[config.mk]
export PLATFORM = ihp-sg13g2
export DESIGN_NAME = apb_req_arbiter
export DESIGN_NICKNAME = d
export VERILOG_FILES = /design/src/rtl/apb_ctrl_pkg.sv /design/src/rtl/rr_arbiter.sv /design/src/rtl/apb_req_arbiter.sv
export SDC_FILE = /design/constraint.sdc
export NUM_CORES = 1
export LEC_CHECK = 0
export BUFFER_PORTS_ARGS = -buffer_cell sg13g2_buf_2
export CAP_MARGIN = 40
export CORE_ASPECT_RATIO = 0.8
export CORE_MARGIN = 20
export CORE_UTILIZATION = 38
export DETAILED_ROUTE_END_ITERATION = 7
export MAX_ROUTING_LAYER = Metal4
export PLACE_DENSITY = 0.68
export SLEW_MARGIN = 20
export SYNTH_ARGS = -nofsm -noshare
export SYNTH_HDL_FRONTEND = slang
export SYNTH_SLANG_ARGS = --single-unit
[constraint.sdc]
create_clock -name pclk_i -period 1.25 [get_ports pclk_i]
set_clock_uncertainty 0.05 [all_clocks]
set_input_delay 0.1875 -clock pclk_i [delete_from_list [all_inputs] [get_ports pclk_i]]
set_output_delay 0.1875 -clock pclk_i [all_outputs]
set_load 0.02 [all_outputs]
[src/rtl/apb_ctrl_pkg.sv]
// Shared types and default geometry for the multi-requester APB master.
package apb_ctrl_pkg;

    localparam int DEF_WIDTH      = 8;
    localparam int DEF_ADDR_WIDTH = 4;
    localparam int DEF_MEM_DEPTH  = 16;

    typedef enum logic [1:0] {
        ST_IDLE   = 2'd0,
        ST_SETUP  = 2'd1,
        ST_ACCESS = 2'd2,
        ST_RESP   = 2'd3
    } apb_state_e;

endpackage

[src/rtl/rr_arbiter.sv]
// Round-robin grant: picks the first requesting index at or after the pointer,
// wrapping modulo NUM_REQ.
module rr_arbiter #(
    parameter int NUM_REQ = 2,
    parameter int IDX_W   = (NUM_REQ > 1) ? $clog2(NUM_REQ) : 1
) (
    input  logic [NUM_REQ-1:0] i_req,
    input  logic [IDX_W-1:0]   i_ptr,
    output logic [NUM_REQ-1:0] o_grant,
    output logic [IDX_W-1:0]   o_idx,
    output logic               o_valid
);

    int w_best;
    int w_bestDist;
    int w_dist;

    // Rotational distance from the pointer; the smallest distance among active requests wins.
    always_comb begin
        w_best     = 0;
        w_bestDist = NUM_REQ;
        w_dist     = 0;
        for (int j = 0; j < NUM_REQ; j++) begin
            w_dist = j - int'(i_ptr);
            if (w_dist < 0) begin
                w_dist = w_dist + NUM_REQ;
            end
            if (i_req[j] && (w_dist < w_bestDist)) begin
                w_bestDist = w_dist;
                w_best     = j;
            end
        end
    end

    assign o_valid = |i_req;
    assign o_idx   = IDX_W'(w_best);

    always_comb begin
        o_grant = '0;
        for (int j = 0; j < NUM_REQ; j++) begin
            if (o_valid && (w_best == j)) begin
                o_grant[j] = 1'b1;
            end
        end
    end

endmodule

[src/rtl/apb_req_arbiter.sv]
// APB master shared by NUM_REQ clients: round-robin arbitration, SETUP/ACCESS
// sequencing with a wait-state timeout, and a one-cycle response to the winner.
module apb_req_arbiter
    import apb_ctrl_pkg::*;
#(
    parameter int NUM_REQ    = 2,
    parameter int WIDTH      = DEF_WIDTH,
    parameter int ADDR_WIDTH = DEF_ADDR_WIDTH,
    parameter int TIMEOUT    = 15
) (
    input  logic                         pclk_i,
    input  logic                         preset_i,
    input  logic [NUM_REQ-1:0]           req_valid_i,
    input  logic [NUM_REQ-1:0]           req_write_i,
    input  logic [NUM_REQ*ADDR_WIDTH-1:0] req_addr_i,
    input  logic [NUM_REQ*WIDTH-1:0]     req_wdata_i,
    output logic [NUM_REQ-1:0]           req_ready_o,
    output logic [NUM_REQ-1:0]           rsp_valid_o,
    output logic [WIDTH-1:0]             rsp_rdata_o,
    output logic                         rsp_err_o,
    output logic                         psel_o,
    output logic                         penable_o,
    output logic                         pwrite_o,
    output logic [ADDR_WIDTH-1:0]        paddr_o,
    output logic [WIDTH-1:0]             pwdata_o,
    input  logic [WIDTH-1:0]             prdata_i,
    input  logic                         pready_i,
    input  logic                         pslverr_i
);

    localparam int IDX_W = (NUM_REQ > 1) ? $clog2(NUM_REQ) : 1;
    localparam int CNT_W = $clog2(TIMEOUT + 1);

    apb_state_e              r_state;
    logic [IDX_W-1:0]        r_ptr;
    logic [CNT_W-1:0]        r_cnt;
    logic [NUM_REQ-1:0]      r_grant;
    logic                    r_write;
    logic [ADDR_WIDTH-1:0]   r_addr;
    logic [WIDTH-1:0]        r_wdata;
    logic [WIDTH-1:0]        r_rdata;
    logic                    r_err;

    logic [NUM_REQ-1:0]      w_grant;
    logic [IDX_W-1:0]        w_idx;
    logic [IDX_W-1:0]        w_nextPtr;
    logic                    w_any;
    logic [CNT_W-1:0]        w_cntNext;
    logic                    w_selWrite;
    logic [ADDR_WIDTH-1:0]   w_selAddr;
    logic [WIDTH-1:0]        w_selWdata;

    rr_arbiter #(
        .NUM_REQ (NUM_REQ),
        .IDX_W   (IDX_W)
    ) u_rr_arbiter (
        .i_req   (req_valid_i),
        .i_ptr   (r_ptr),
        .o_grant (w_grant),
        .o_idx   (w_idx),
        .o_valid (w_any)
    );

    assign w_nextPtr = (w_idx == IDX_W'(NUM_REQ - 1)) ? '0 : w_idx + 1'b1;
    assign w_cntNext = r_cnt + 1'b1;

    always_comb begin
        w_selWrite = 1'b0;
        w_selAddr  = '0;
        w_selWdata = '0;
        for (int j = 0; j < NUM_REQ; j++) begin
            if (w_grant[j]) begin
                w_selWrite = req_write_i[j];
                w_selAddr  = req_addr_i[j*ADDR_WIDTH +: ADDR_WIDTH];
                w_selWdata = req_wdata_i[j*WIDTH +: WIDTH];
            end
        end
    end

    always_ff @(posedge pclk_i) begin
        if (preset_i) begin
            r_state <= ST_IDLE;
            r_ptr   <= '0;
            r_cnt   <= '0;
            r_grant <= '0;
            r_write <= 1'b0;
            r_addr  <= '0;
            r_wdata <= '0;
            r_rdata <= '0;
            r_err   <= 1'b0;
        end else begin
            case (r_state)
                ST_IDLE: begin
                    if (w_any) begin
                        r_grant <= w_grant;
                        r_write <= w_selWrite;
                        r_addr  <= w_selAddr;
                        r_wdata <= w_selWdata;
                        r_ptr   <= w_nextPtr;
                        r_state <= ST_SETUP;
                    end
                end
                ST_SETUP: begin
                    r_cnt   <= '0;
                    r_state <= ST_ACCESS;
                end
                ST_ACCESS: begin
                    // A write completes with rdata 0; a timeout aborts with rdata 0 and err 1.
                    if (pready_i) begin
                        r_rdata <= r_write ? '0 : prdata_i;
                        r_err   <= pslverr_i;
                        r_state <= ST_RESP;
                    end else begin
                        r_cnt <= w_cntNext;
                        if (w_cntNext == CNT_W'(TIMEOUT)) begin
                            r_rdata <= '0;
                            r_err   <= 1'b1;
                            r_state <= ST_RESP;
                        end
                    end
                end
                ST_RESP: begin
                    r_cnt   <= '0;
                    r_state <= ST_IDLE;
                end
                default: r_state <= ST_IDLE;
            endcase
        end
    end

    assign psel_o      = (r_state == ST_SETUP) || (r_state == ST_ACCESS);
    assign penable_o   = (r_state == ST_ACCESS);
    assign pwrite_o    = psel_o & r_write;
    assign paddr_o     = psel_o ? r_addr : '0;
    assign pwdata_o    = psel_o ? r_wdata : '0;

    // Accept is combinational so the requester sees it in the same IDLE cycle.
    assign req_ready_o = ((r_state == ST_IDLE) && !preset_i) ? w_grant : '0;
    assign rsp_valid_o = (r_state == ST_RESP) ? r_grant : '0;
    assign rsp_rdata_o = (r_state == ST_RESP) ? r_rdata : '0;
    assign rsp_err_o   = (r_state == ST_RESP) ? r_err : 1'b0;

endmodule

Word level (Yosys, flattened, before mapping)
Cells that the tools add are included.
{"block": "word_totals", "reg_bits": 31, "in_bits": 40, "elab_cells": 75, "output_inout_bits": 28}
{"block": "op_classes", "mux": 30, "n_eq_ne": 8, "n_reduce_logical": 17, "addsub": 6, "n_bitwise": 1, "n_lt_le_gt_ge": 4}
{"operator": "$mux 32", "n": 3}
{"operator": "$add 32x3->32 const B", "n": 2}
{"operator": "$lt 32x1->1 const B", "n": 2}
{"operator": "$mux 8", "n": 7}
{"operator": "$logic_not 32->1", "n": 1}
{"operator": "$lt 32x3->1 const B", "n": 1}
{"operator": "$lt 32x32->1", "n": 1}
{"operator": "$mux 4", "n": 4}
{"operator": "$mux 2", "n": 5}
{"operator": "$mux 1", "n": 9}
{"operator": "$pmux 2 s4", "n": 1}
{"operator": "$pmux 4 s2", "n": 1}
{"operator": "$reduce_and 2->1", "n": 4}
{"operator": "$logic_and 1x1->1", "n": 5}
{"operator": "$add 4x1->4 const B", "n": 1}
{"operator": "$eq 2x2->1 const B", "n": 2}
{"operator": "$eq 4x4->1 const B", "n": 1}
{"operator": "$reduce_bool 2->1", "n": 2}
{"operator": "$reduce_or 2->1", "n": 2}
{"operator": "$sub 1x1->2 const A", "n": 2}
{"operator": "$ne 3x1->1 const B", "n": 1}
{"operator": "$eq 2x1->1 const B", "n": 1}
{"operator": "$logic_not 2->1", "n": 1}
{"operator": "$ne 2x1->1 const B", "n": 1}
{"operator": "other kinds (6)", "n": 6}

Longest topological paths before layout
Gate-level depths: netlist (run 1).
{"block": "logic_depth", "word_depth": 14, "mapped_depth": 6, "ltp_nobuf": 4}

Hierarchy
A second synthesis (run 1) with hierarchy kept.
{"block": "unflattened", "hier_cells": 242, "hier_area_um2": 3652.4}
{"module": "apb_req_arbiter", "instances": 1, "cells_each": 236, "seq_area_each_um2": 1518.7, "area_per_inst_um2": 3603.4}
{"module": "rr_arbiter", "instances": 1, "cells_each": 6, "seq_area_each_um2": 0.0, "area_per_inst_um2": 49.0}

Least setup slack after synthesis (run 1)
No wires, ideal clock.
{"block": "synth_timing", "kind": "input to output", "startpoint": "input port req_valid_i[1]", "endpoint": "output port req_ready_o[0]", "required_ps": 1013, "path_stages": 5, "arrival_time_ps": 805, "path_slack_ps": 208, "path_buffers": 1, "cell_sequence": "nand2_1 and2_1 buf_2 inv_1 nor4_1"}
{"block": "synth_between", "elab_chain_cells": 6, "word_cells_on_any_way": 7, "classes_between": "mux (3); reduce/logical (4)"}
{"item": "start: declaration", "line_no": "apb_req_arbiter.sv:13", "text": "input logic [NUM_REQ-1:0] req_valid_i,"}
{"item": "$logic_and 1x1->1", "line_no": "rr_arbiter.sv:28", "text": "if (i_req[j] && (w_dist < w_bestDist)) begin"}
{"item": "$mux 1", "line_no": "rr_arbiter.sv:28"}
{"item": "$logic_not 32->1", "line_no": "rr_arbiter.sv:41", "text": "if (o_valid && (w_best == j)) begin"}
{"item": "$logic_and 1x1->1 (*)", "line_no": "rr_arbiter.sv:41"}
{"item": "$mux 1 (*)", "line_no": "rr_arbiter.sv:41"}
{"item": "$mux 2 (*)", "line_no": "apb_req_arbiter.sv:138", "text": "assign req_ready_o = ((r_state == ST_IDLE) && !preset_i) ? w_grant : '0;"}
{"item": "end: declaration", "line_no": "apb_req_arbiter.sv:17", "text": "output logic [NUM_REQ-1:0] req_ready_o,"}
Every way passes the cells marked *; elsewhere a longest branch is shown, timed or not.

Final worst setup path (run 1)
{"block": "layout_timing", "startpoint": "register r_state[0]", "endpoint": "output port pwrite_o"}
{"block": "layout_between", "elab_chain_cells": 3, "word_cells_on_any_way": 4, "classes_between": "eq/ne (2); bitwise (1); reduce/logical (1)"}
{"item": "start: declaration", "line_no": "apb_req_arbiter.sv:34", "text": "apb_state_e r_state;"}
{"item": "start signal: assignment", "line_no": "apb_req_arbiter.sv:82", "text": "r_state <= ST_IDLE;"}
{"item": "start signal: assignment", "line_no": "apb_req_arbiter.sv:100", "text": "r_state <= ST_SETUP;"}
{"item": "start signal: assignment", "line_no": "apb_req_arbiter.sv:105", "text": "r_state <= ST_ACCESS;"}
{"item": "$eq 2x1->1 / $eq 2x2->1 (equally long branches)", "line_no": "apb_req_arbiter.sv:131", "text": "assign psel_o = (r_state == ST_SETUP) || (r_state == ST_ACCESS);"}
{"item": "$logic_or 1x1->1 (*)", "line_no": "apb_req_arbiter.sv:131"}
{"item": "$and 1x1->1 (*)", "line_no": "apb_req_arbiter.sv:133", "text": "assign pwrite_o = psel_o & r_write;"}
{"item": "end: declaration", "line_no": "apb_req_arbiter.sv:23", "text": "output logic pwrite_o,"}
Marks and branches as above.

==> summary.md, run 1 <==
The final setup violation count came out at 0. The growth of design area from synthesis to finish works out to 35.28%. In the post-synthesis netlist, the biggest area contributors are sg13g2_dfrbpq_1 50%, sg13g2_and2_1 9.0%, sg13g2_a221oi_1 6.7%, sg13g2_a21oi_1 4.5%, sg13g2_nor2_1 4.1%.

The synthesized design devotes to its leading area cell type 50.39% of total area. The ratio of final minimum period to clock period is 94.24%. The mean instance size in the synthesized netlist is 16.47 sq um. The netlist area before placement came out at 3014 sq um. Class of the tightest hold or removal check: in2reg. After the last flow step, the layout net total stands at 346.

Entering global routing, the biggest net connects 9 pins. Synthesis instantiated 28 different standard cells from the library. The clock slew at the register clock pins of the worst setup and hold paths came out at 0.04 ns. The launching point of the worst reg2reg path is r_ptr$_SDFFE_PP0P_. The count of cells in the finished layout, fillers not included, comes to 305.

TritonCTS built the clock tree. The endpoint required time on the critical path was 1.01 ns; the peak supply drop was 4.348 mV. Of the total power, combinational logic draws 18.6%. The peak per-stage delay on the critical path works out to 0.21 ns. For the pin with the worst max-slew slack, the measured transition is 0.2532 ns. For this design the static power due to leakage is 226.2 nW.

The tools report the number of tap cells inserted as 0. In this run the number of H-tree levels came out at 3. Category of the worst setup path capture point: an output port.

The die height came out at 119.7 um. The cell taking the most area after synthesis was sg13g2_dfrbpq_1. The run gives 61.0% as the sequential fraction of design power. The instance area at placement is 3854 sq um, and the weighted congestion at the end of routability-driven global placement is 0.6503.

The logs give 0 for the post-cts hold buffer count and 0.8489 GHz for the top achievable clock speed. Counting the buffers created by CTS gives 9. The cell sitting at the root of the clock tree is a sg13g2_buf_4. The clock period could shrink to 1.178 ns.

For the final routed database, the setup TNS stands at 0 ns. The flow ran to the end, and the final reports show no timing, DRC or antenna violations. For this design, the slowest cell found on the critical path is sg13g2_dfrbpq_2. The number of top-level design ports was 68; the share of final-layout standard cells stronger than drive strength 1 was 30.49%. The critical path goes through xor2_1 -> buf_4 -> and2_1 -> buf_2. The run gives 40.12% as the effective utilization at floorplan. The total net switching power was 0.5259 mW.

The initial DRC count was 87; the hold slack was 0.1018 ns. The tools report the headroom to the max-slew limit as 89.90%. The number of antenna diodes in the final layout is 0. During placement, the flow inserted port buffers numbering 67.

Number of antenna violations at the first check in global routing: 0. Dividing total power by cell area gives a power density of 604.7 nW/um^2. The half-perimeter wire length after detailed placement is 5651 um. The count of clock tree sinks is 31. The number of vias per cell after detailed routing was 5.105; the detailed-route wire length per cell was 23.49 um. The x dimension of the die is 139.6 um.

After synthesis, flip-flops and latches occupy 50.39% of the total area. The clock passes through at most 2 buffers. The startpoint identified for the worst hold timing path is prdata_i[1]. The logs give 0 for the number of max-fanout violations in the final report and 7163 um for the total routed wirelength. The worst setup path is launched from a flop. The number of failing hold endpoints at the final stage was 0. The flop and latch count out of synthesis was 31. The number of warning messages in the yosys log was 1. The clock network burns 20.4% of the power.

The post-synthesis instance total came out at 183. Critical setup path kind: reg2out. The first detailed-routing pass took 4 iterations. The tools report the detailed-route via count as 1557.

Count of standard-cell rows: 20. At the later pin of the worst-skew pair, clock insertion delay measures 0.22 ns. In this run the worst setup path begins at r_state[0]$_SDFFE_PP0P_.

In the routed design, unresolved DRC markers number 0. The region available for standard cell placement spans 7512 sq um. The number of global-route vias before repair came out at 1720. For the internal cell power, the log shows 1.939 mW. The total congestion overflow was 0; the max-slew violation count was 0. The dominant register cell in the synthesized netlist is sg13g2_dfrbpq_1. The floorplan step defined a die boundary enclosing 16700 sq um. The first global-routing pass estimated 11050 um of wire.

Net switching is 21.33% of the power. The worst-path maximum fanout is 8, and the final design utilization is 54.28%. The arrival time of the worst setup path is 0.94 ns.

The finished layout cell area came out at 4077 sq um. By instance count, the leading cell after synthesis is sg13g2_dfrbpq_1. In the global route stage, overall resource usage came out at 8.640%. Sorting the synthesized cells by how often they occur yields 31 x sg13g2_dfrbpq_1, 30 x sg13g2_and2_1, 17 x sg13g2_nor2_1, 15 x sg13g2_a21oi_1, 14 x sg13g2_a221oi_1. Count of maximum capacitance violations: 0. For the count of antenna-violating nets left after detailed routing, the log shows 0. The number of placed instances, taps included, is 287.
[state kept, by name, indices dropped and copies added (netlist names)]
name	cells
r_wdata	8
r_rdata	8
r_err	1
r_grant	2
r_addr	4
r_ptr	1
r_cnt	4
r_write	1
r_state	2
[worst paths after layout]
kind / endpoint / slack, ns / cells past startpoint
hold reg to reg: r_rdata[5]$_SDFFE_PP0P_ / 0.25 / 2
setup / recovery: pwrite_o / 0.07 / 4
setup reg to reg: r_addr[1]$_SDFFE_PP0P_ / 0.14 / 6
hold / removal: r_rdata[1]$_SDFFE_PP0P_ / 0.10 / 3
[per-layer routing]
| layer | GRT usage [%] | part of all wire (%) | vias up | wire, um |
|---|---|---|---|---|
| Metal1 | - | - | 878 | - |
| Metal2 | 15.58 | 56 | 673 | 4030 |
| Metal3 | 9.890 | 43 | 6 | 3104 |
| Metal4 | 0 | 0.39 | 0 | 28 |
| Metal5 | - | 0 | - | 0 |
[layout by cell type (no fill, tap or decap), types with 2 or more instances in the layout]
| master | synthesis | layout |
|---|---|---|
| sg13g2_or2_1 | 2 | 2 |
| sg13g2_inv_1 | 5 | 6 |
| sg13g2_nand3_1 | 10 | 10 |
| sg13g2_nand3b_1 | 8 | 8 |
| sg13g2_o21ai_1 | 4 | 4 |
| sg13g2_nor2b_2 | 2 | 2 |
| sg13g2_nor2_1 | 17 | 17 |
| sg13g2_a21oi_1 | 15 | 15 |
| sg13g2_and2_1 | 30 | 27 |
| sg13g2_dfrbpq_2 | 0 | 2 |
| sg13g2_buf_1 | 4 | 21 |
| sg13g2_a221oi_1 | 14 | 14 |
| sg13g2_and2_2 | 0 | 3 |
| sg13g2_buf_2 | 6 | 72 |
| sg13g2_nor2b_1 | 2 | 2 |
| sg13g2_nor3_1 | 13 | 13 |
| sg13g2_dfrbpq_1 | 31 | 29 |
| sg13g2_nand2_1 | 5 | 5 |
| sg13g2_buf_4 | 1 | 11 |
| sg13g2_or3_1 | 2 | 2 |
| sg13g2_xnor2_1 | 2 | 2 |
| sg13g2_tiehi | 1 | 31 |
[cells by family after synthesis]
family	synth area share (%)
XOR/XNOR	1.445
AO/OA/AOI/OAI	12.46
AND/OR/NAND/NOR	29.74
flip-flops	50.39
buffers and inverters	5.719
other	0.2408
[cell type report]
| cell class | count | area [sq um] |
|---|---|---|
| Sequential cell | 31 | 1522 |
| Timing Repair Buffer | 95 | 834.6 |
| Inverter | 5 | 27.22 |
| Fill cell | 474 | 3435 |
| Multi-Input combinational cell | 133 | 1332 |
| Clock inverter | 1 | 5.443 |
| Clock buffer | 9 | 130.6 |
| Tie cell | 31 | 225.0 |
[power by group through the flow]
stage | clock network (mW) | logic [mW] | registers (mW)
3_5_place_dp | 0 | 0.432 | 1.52
2_1_floorplan | 0 | 0.289 | 1.51
5_1_grt | 0.549 | 0.515 | 1.51
6_report | 0.502 | 0.459 | 1.50
3_3_place_gp | 0 | 0.425 | 1.52
4_1_cts | 0.517 | 0.448 | 1.51
[stage by stage]
stage | total power [mW] | setup slack, ns
after detailed placement | 1.952 | 0.1011
after CTS | 2.472 | 0.007068
after global placement | 1.943 | 0.1171
after global routing | 2.574 | -0.007907
after floorplan | 1.797 | 0.2079
final | 2.465 | 0.07197
[worst max-delay path: cells and delay by family, from the launching register on]
| family | cells | cell delay, ns |
|---|---|---|
| buffers and inverters | 2 | 0.26 |
| xor gates and xnor gates | 1 | 0.16 |
| and+or+nand+nor | 1 | 0.10 |
| DFF | 1 | 0.21 |
[timing repair]
item                                    in CTS  in global routing
pin swaps                                    1                  2
setup buffers                                1                  7
gates resized for setup                      7                  2
endpoints found under the setup margin      14                 22
(Power assumes the default switching activity.)
==> run 2, diff against run 1 <==
- CORE_ASPECT_RATIO: 0.8 -> unset
==> summary.md, run 2 (synthesis results as in run 1) <==
The run finished with clean final reports. The detailed-route wire length per cell works out to 23.15 um (was 23.49 um). The critical setup path kind is reg2out (unchanged).

Weighted congestion at the end of routability-driven global placement: 0.5940 (was 0.6503). Setup repair after global routing could not meet its margin everywhere. The depth of the CTS H-tree was 3 (unchanged); the share of final-layout standard cells stronger than drive strength 1 was 30.59% (was 30.49%).

The maximum number of buffers from clock root to sink is 2 (unchanged). The cell chosen for the clock root was sg13g2_buf_4 (unchanged). TritonCTS built the clock tree. Count of antenna-violating nets left after detailed routing: 0 (unchanged).

Residual DRC count: 0 (unchanged). The number of optimization iterations in the first detailed-route pass was 4 (unchanged). The total power per unit cell area was 605.9 nW/um^2 (was 604.7 nW/um^2). For the detailed-route via count, the log shows 1564 (was 1557).

Startpoint type of the worst setup path: a flop (unchanged). The largest net degree at the start of global routing is 9 (unchanged). The headroom to the max-slew limit came out at 89.55% (was 89.90%).

The die height was 129.1 um (was 119.7 um). The logs give 8.081% (was 8.640%) for the global-route total usage across every layer and 1.01 ns (about the same) for the endpoint required time on the critical path. The top achievable clock speed came out at 0.8406 GHz (was 0.8489 GHz).

The worst-path maximum fanout came out at 5 (was 8). The class of the tightest hold or removal check was in2reg (unchanged). The clock slew at the register clock pins of the worst setup and hold paths is 0.04 ns (about the same), and the number of top-level design ports is 68 (unchanged).

The tools report the count of standard-cell rows as 22 (was 20). The run gives 16660 sq um (was 16700 sq um) as the die area. The arrival time of the worst setup path is 0.95 ns (was 0.94 ns), and the global-route wire length before repair is 10290 um (was 11050 um).

The clock period minus final worst setup slack was 1.190 ns (was 1.178 ns). The core outline area is 7385 sq um (was 7512 sq um). Registers with the most flip-flops: r_rdata: 8 flops, r_wdata: 8 flops (unchanged).

For the number of tap cells inserted, the log shows 0 (unchanged). The total routed wirelength is 7037 um (was 7163 um). Commonest non-fill, non-tap cells in the layout: 71 x sg13g2_buf_2, 31 x sg13g2_tiehi, 29 x sg13g2_dfrbpq_1 (was 72 x sg13g2_buf_2, 31 x sg13g2_tiehi, 29 x sg13g2_dfrbpq_1).

The number of failing hold endpoints at the final stage is 0 (unchanged), and the number of cells in the finished layout apart from fillers is 304 (was 305). The post-cts hold buffer count was 0 (unchanged). The number of vias per cell after detailed routing works out to 5.145 (was 5.105). Count of clock tree sinks: 31 (unchanged). The x dimension of the die is 129.1 um (was 139.6 um). The growth of design area from synthesis to finish was 35.70% (was 35.28%); the half-perimeter wire length after detailed placement was 5583 um (was 5651 um). The CTS buffer count was 9 (unchanged). The antenna diode count was 0 (unchanged).

The category of the worst setup path capture point is an output port (unchanged). The number of antenna violations at the first check in global routing is 0 (unchanged). The most frequent standard cell in the layout excluding fill and tap cells was sg13g2_buf_2 (unchanged). The effective utilization at floorplan was 40.81% (was 40.12%); the count of placed standard cells including taps was 285 (was 287).

The ratio of final minimum period to clock period is 95.17% (was 94.24%). The logs give 0.22 ns (about the same) for the latest clock arrival within the worst-skew pair and 0 (unchanged) for the count of maximum capacitance violations. The run gives 0 (unchanged) as the total congestion overflow. The logs give 0 (unchanged) for the max-slew violation count and 0 (unchanged) for the final setup violation count. The number of buffers inserted by port buffering is 67 (unchanged). The peak supply drop is 4.502 mV (was 4.348 mV). The run gives 225.9 nW (was 226.2 nW) as the standby leakage power. The slew of the pin with the lowest slew margin came out at 0.2619 ns (was 0.2532 ns). For the setup TNS, the log shows 0 ns (unchanged). The logs give 1671 (was 1720) for the number of global-route vias before repair and 0 (unchanged) for the number of max-fanout violations in the final report.

The logs give 345 (was 346) for the layout net count and 64 (was 87) for the initial DRC count. The tools report the power consumption as 2.478 mW (was 2.465 mW). For the number of filler instances in the final layout, the log shows 433 (was 474).
[run 2: cell types whose count changed in the layout (fill, tap and decap cells not counted), sizes merged]
cell  before  now
buf      104  103
[run 2: worst max-delay path: stages, from the launching register on]
cell and delay, ns:
sg13g2_dfrbpq_2 0.21, sg13g2_xor2_1 0.13, sg13g2_buf_2 0.12, sg13g2_buf_1 0.09
sg13g2_and2_1 0.09, sg13g2_buf_2 0.10
[run 2: power by group]
group	internal [mW]	switching, mW
clock network	0.265	0.232
logic	0.222	0.256
registers	1.47	0.0338
total	1.96	0.522
[run 2: per-layer routing]
| layer | part of all wire (%) | routed length, um | global-route usage [%] |
|---|---|---|---|
| Metal3 | 40 | 2844 | 9.067 |
| Metal5 | 0 | 0 | - |
| Metal2 | 58 | 4093 | 14.87 |
| Metal4 | 1.4 | 99 | 0 |
[run 2: metrics by stage]
| step | util [%] | hold WS (ns) | instance area [sq um] | setup slack (ns) |
|---|---|---|---|---|
| 2_1_floorplan | - | 0.2265 | 3231 | 0.2079 |
| 3_3_place_gp | 52.48 | 0.2358 | 3876 | 0.1005 |
| 3_5_place_dp | 52.48 | 0.2400 | 3876 | 0.06299 |
| 4_1_cts | 54.67 | 0.08686 | 4037 | 0.02879 |
| 5_1_grt | 55.38 | 0.08300 | 4090 | -0.02068 |
| 6_report | 55.38 | 0.09801 | 4090 | 0.06037 |
[run 2: what timing repair did]
item / in CTS / in global routing
setup endpoints to repair: 21 / 13
gates resized for setup: 4 / 1
cloned: 0 / 0
setup buffers: 2 / 7
pin swaps: 1 / 3
[run 2: layout make-up]
type | count | area, sq um | area share, %
inverter | 5 | 27.22 | 0.6655
timing repair buffer | 94 | 858.2 | 20.98
multi-input combinational | 133 | 1321 | 32.30
clock inverter | 1 | 5.443 | 0.1331
tie | 31 | 225.0 | 5.501
clock buffer | 9 | 130.6 | 3.194
sequential | 31 | 1522 | 37.22
[run 2: final timing paths]
check | from | end | slack, ns | depth (start not counted)
max | r_state[0]$_SDFFE_PP0P_ | pwdata_o[0] | 0.06 | 5
min | prdata_i[2] | r_rdata[2]$_SDFFE_PP0P_ | 0.1 | 3
max reg2reg | r_state[1]$_SDFFE_PP0P_ | r_err$_SDFFE_PP0P_ | 0.10 | 5
min reg2reg | r_rdata[2]$_SDFFE_PP0P_ | r_rdata[2]$_SDFFE_PP0P_ | 0.25 | 2
==> run 3, diff against run 2 <==
- CORE_UTILIZATION: 38 -> 50
- PLACE_DENSITY: 0.68 -> 0.85
==> summary.md, run 3 (synthesis results as in run 1) <==
The logs give 0 (unchanged) for the number of tap cells inserted and 7136 um (was 7037 um) for the total routed wirelength. The logs give 0 (unchanged) for the count of maximum capacitance violations and 3 (unchanged) for the depth of the CTS H-tree. The largest net degree at the start of global routing is 9 (unchanged). The cell chosen for the clock root is sg13g2_buf_4 (unchanged). The number of cells traversed by the worst hold path was 2 (was 3). The number of top-level design ports was 68 (unchanged). TritonCTS built the clock tree.

The run finished with clean final reports. The run gives 10.10 mV (was 4.502 mV) as the peak supply drop. For the initial DRC count, the log shows 88 (was 64).

The endpoint required time on the critical path was 1.01 ns (about the same); the clock slew at the register clock pins of the worst setup and hold paths was 0.04 ns (about the same). The maximum number of buffers from clock root to sink came out at 2 (unchanged). The run gives 0.6756 (was 0.5940) as the weighted congestion at the end of routability-driven global placement. Core outline area: 5550 sq um (was 7385 sq um).

The worst-case reg-to-reg path depth came out at 7 (was 5). The antenna diode count came out at 0 (unchanged). Setup repair after global routing could not meet its margin everywhere. The growth of design area from synthesis to finish works out to 36.85% (was 35.70%). The layout net count came out at 344 (was 345).

Commonest non-fill, non-tap cells in the layout: 66 x sg13g2_buf_2, 31 x sg13g2_tiehi, 29 x sg13g2_dfrbpq_1 (was 71 x sg13g2_buf_2, 31 x sg13g2_tiehi, 29 x sg13g2_dfrbpq_1). The clock period minus final worst setup slack was 1.224 ns (was 1.190 ns); the post-cts hold buffer count was 0 (unchanged). The total congestion overflow was 0 (unchanged); the number of max-fanout violations in the final report was 0 (unchanged). The number of failing hold endpoints at the final stage is 0 (unchanged). The share of final-layout standard cells stronger than drive strength 1 works out to 30.36% (was 30.59%).

The wire length on Metal3 is 2845 um (was 2844 um), and the detailed-route wire length per cell is 23.55 um (was 23.15 um). The run gives 90 um (was 99 um) as the detailed-routed wire length on Metal4. The slew of the pin with the lowest slew margin is 0.2479 ns (was 0.2619 ns). The effective utilization at floorplan was 54.30% (was 40.81%).

Registers with the most flip-flops: r_rdata: 8 flops, r_wdata: 8 flops (unchanged). Worst-path maximum fanout: 8 (was 5). The logs give 9.866% (was 8.081%) for the global-route total usage across every layer and 0.8169 GHz (was 0.8406 GHz) for the top achievable clock speed. The Metal2 layer wirelength in the final routing is 4200 um (was 4093 um). The most frequent standard cell in the layout excluding fill and tap cells was sg13g2_buf_2 (unchanged). The detailed-route via count came out at 1601 (was 1564). The power consumption came out at 2.490 mW (was 2.478 mW). The standby leakage power came out at 112.4 nW (was 225.9 nW). For the count of antenna-violating nets left after detailed routing, the log shows 0 (unchanged).

The number of filler instances in the final layout is 265 (was 433). The ratio of final minimum period to clock period is 97.93% (was 95.17%), and the die area is 13840 sq um (was 16660 sq um). The logs give 0 (unchanged) for the max-slew violation count and 0 (unchanged) for the residual DRC count. The die height came out at 117.6 um (was 129.1 um).

The tools report the startpoint type of the worst setup path as a flop (unchanged). The headroom to the max-slew limit was 90.11% (was 89.55%); the number of optimization iterations in the first detailed-route pass was 4 (unchanged). The arrival time of the worst setup path was 0.99 ns (was 0.95 ns); the number of buffers inserted by port buffering was 67 (unchanged). The global-route wire length before repair was 10560 um (was 10290 um).

The latest clock arrival within the worst-skew pair was 0.22 ns (about the same); the number of global-route vias before repair was 1674 (was 1671). The x dimension of the die was 117.6 um (was 129.1 um). The critical setup path kind was reg2out (unchanged). The setup TNS was 0 ns (unchanged); the count of standard-cell rows was 19 (was 22). The tools report the final setup violation count as 0 (unchanged).

Class of the tightest hold or removal check: in2reg (unchanged). The run gives 5594 um (was 5583 um) as the half-perimeter wire length after detailed placement. Number of antenna violations at the first check in global routing: 0 (unchanged).

The category of the worst setup path capture point was an output port (unchanged). The count of clock tree sinks was 31 (unchanged); the total power per unit cell area was 603.8 nW/um^2 (was 605.9 nW/um^2). The CTS buffer count is 9 (unchanged), and the number of vias per cell after detailed routing is 5.284 (was 5.145).
run 3: cell types whose count changed in the layout (fill, tap and decap cells not counted):
cell	delta
sg13g2_and2_1	-1
sg13g2_and2_2	+1
sg13g2_buf_1	+1
sg13g2_buf_2	-5
sg13g2_buf_8	+3
run 3: report_power, final:
group	internal, mW	switching (mW)
clock network	0.265	0.230
logic	0.226	0.260
registers	1.47	0.0390
run 3: final cells by class:
cell class              instances  area, sq um  area share [%]
clock buffers                   9        130.6           3.168
clock inverters                 1        5.443          0.1320
inverters                       5        27.22          0.6599
multi-input cells             133         1323           32.07
flip-flops and latches         31         1522           36.91
tie cells                      31        225.0           5.455
repair buffers                 93        890.9           21.60
run 3: final timing paths:
path / slack (ns) / startpoint / end
worst max-delay path: 0.03 / r_state[1]$_SDFFE_PP0P_ / paddr_o[0]
worst min-delay path: 0.09 / preset_i / r_state[1]$_SDFFE_PP0P_
worst max register to register: 0.06 / r_state[0]$_SDFFE_PP0P_ / r_rdata[7]$_SDFFE_PP0P_
worst min register to register: 0.25 / r_rdata[1]$_SDFFE_PP0P_ / r_rdata[1]$_SDFFE_PP0P_
run 3: per-stage QoR:
| stage | util [%] | cells | hold slack (ns) | setup WS [ns] | area [sq um] |
|---|---|---|---|---|---|
| after floorplan | - | 213 | 0.2265 | 0.2079 | 3231 |
| after global placement | 68.75 | 283 | 0.2358 | 0.1259 | 3816 |
| after detailed placement | 68.75 | 283 | 0.2451 | 0.09821 | 3816 |
| after CTS | 71.76 | 296 | 0.08779 | 0.0007948 | 3983 |
| after global routing | 74.31 | 303 | 0.08323 | -0.02698 | 4124 |
| final | 74.31 | 303 | 0.09498 | 0.02585 | 4124 |
run 3: timing repair:
item	4_1_cts	5_1_grt
pin swaps	1	6
setup endpoints to repair	22	23
resized for setup	5	11
setup buffers	3	9
hold endpoints to repair	0	0
run 3: critical path: stages (launching register included):
cell and delay (ns):
sg13g2_dfrbpq_2 0.23, sg13g2_xor2_1 0.18, sg13g2_buf_4 0.16, sg13g2_and2_1 0.11, sg13g2_buf_8 0.08
run 3: routing by layer:
| layer | up-vias | global-route usage [%] | part of all wire (%) |
|---|---|---|---|
| Metal2 | 699 | 19.11 | 59 |
| Metal4 | 0 | 0 | 1.3 |
| Metal3 | 30 | 10.34 | 40 |
| Metal5 | - | - | 0 |
| Metal1 | 872 | - | - |
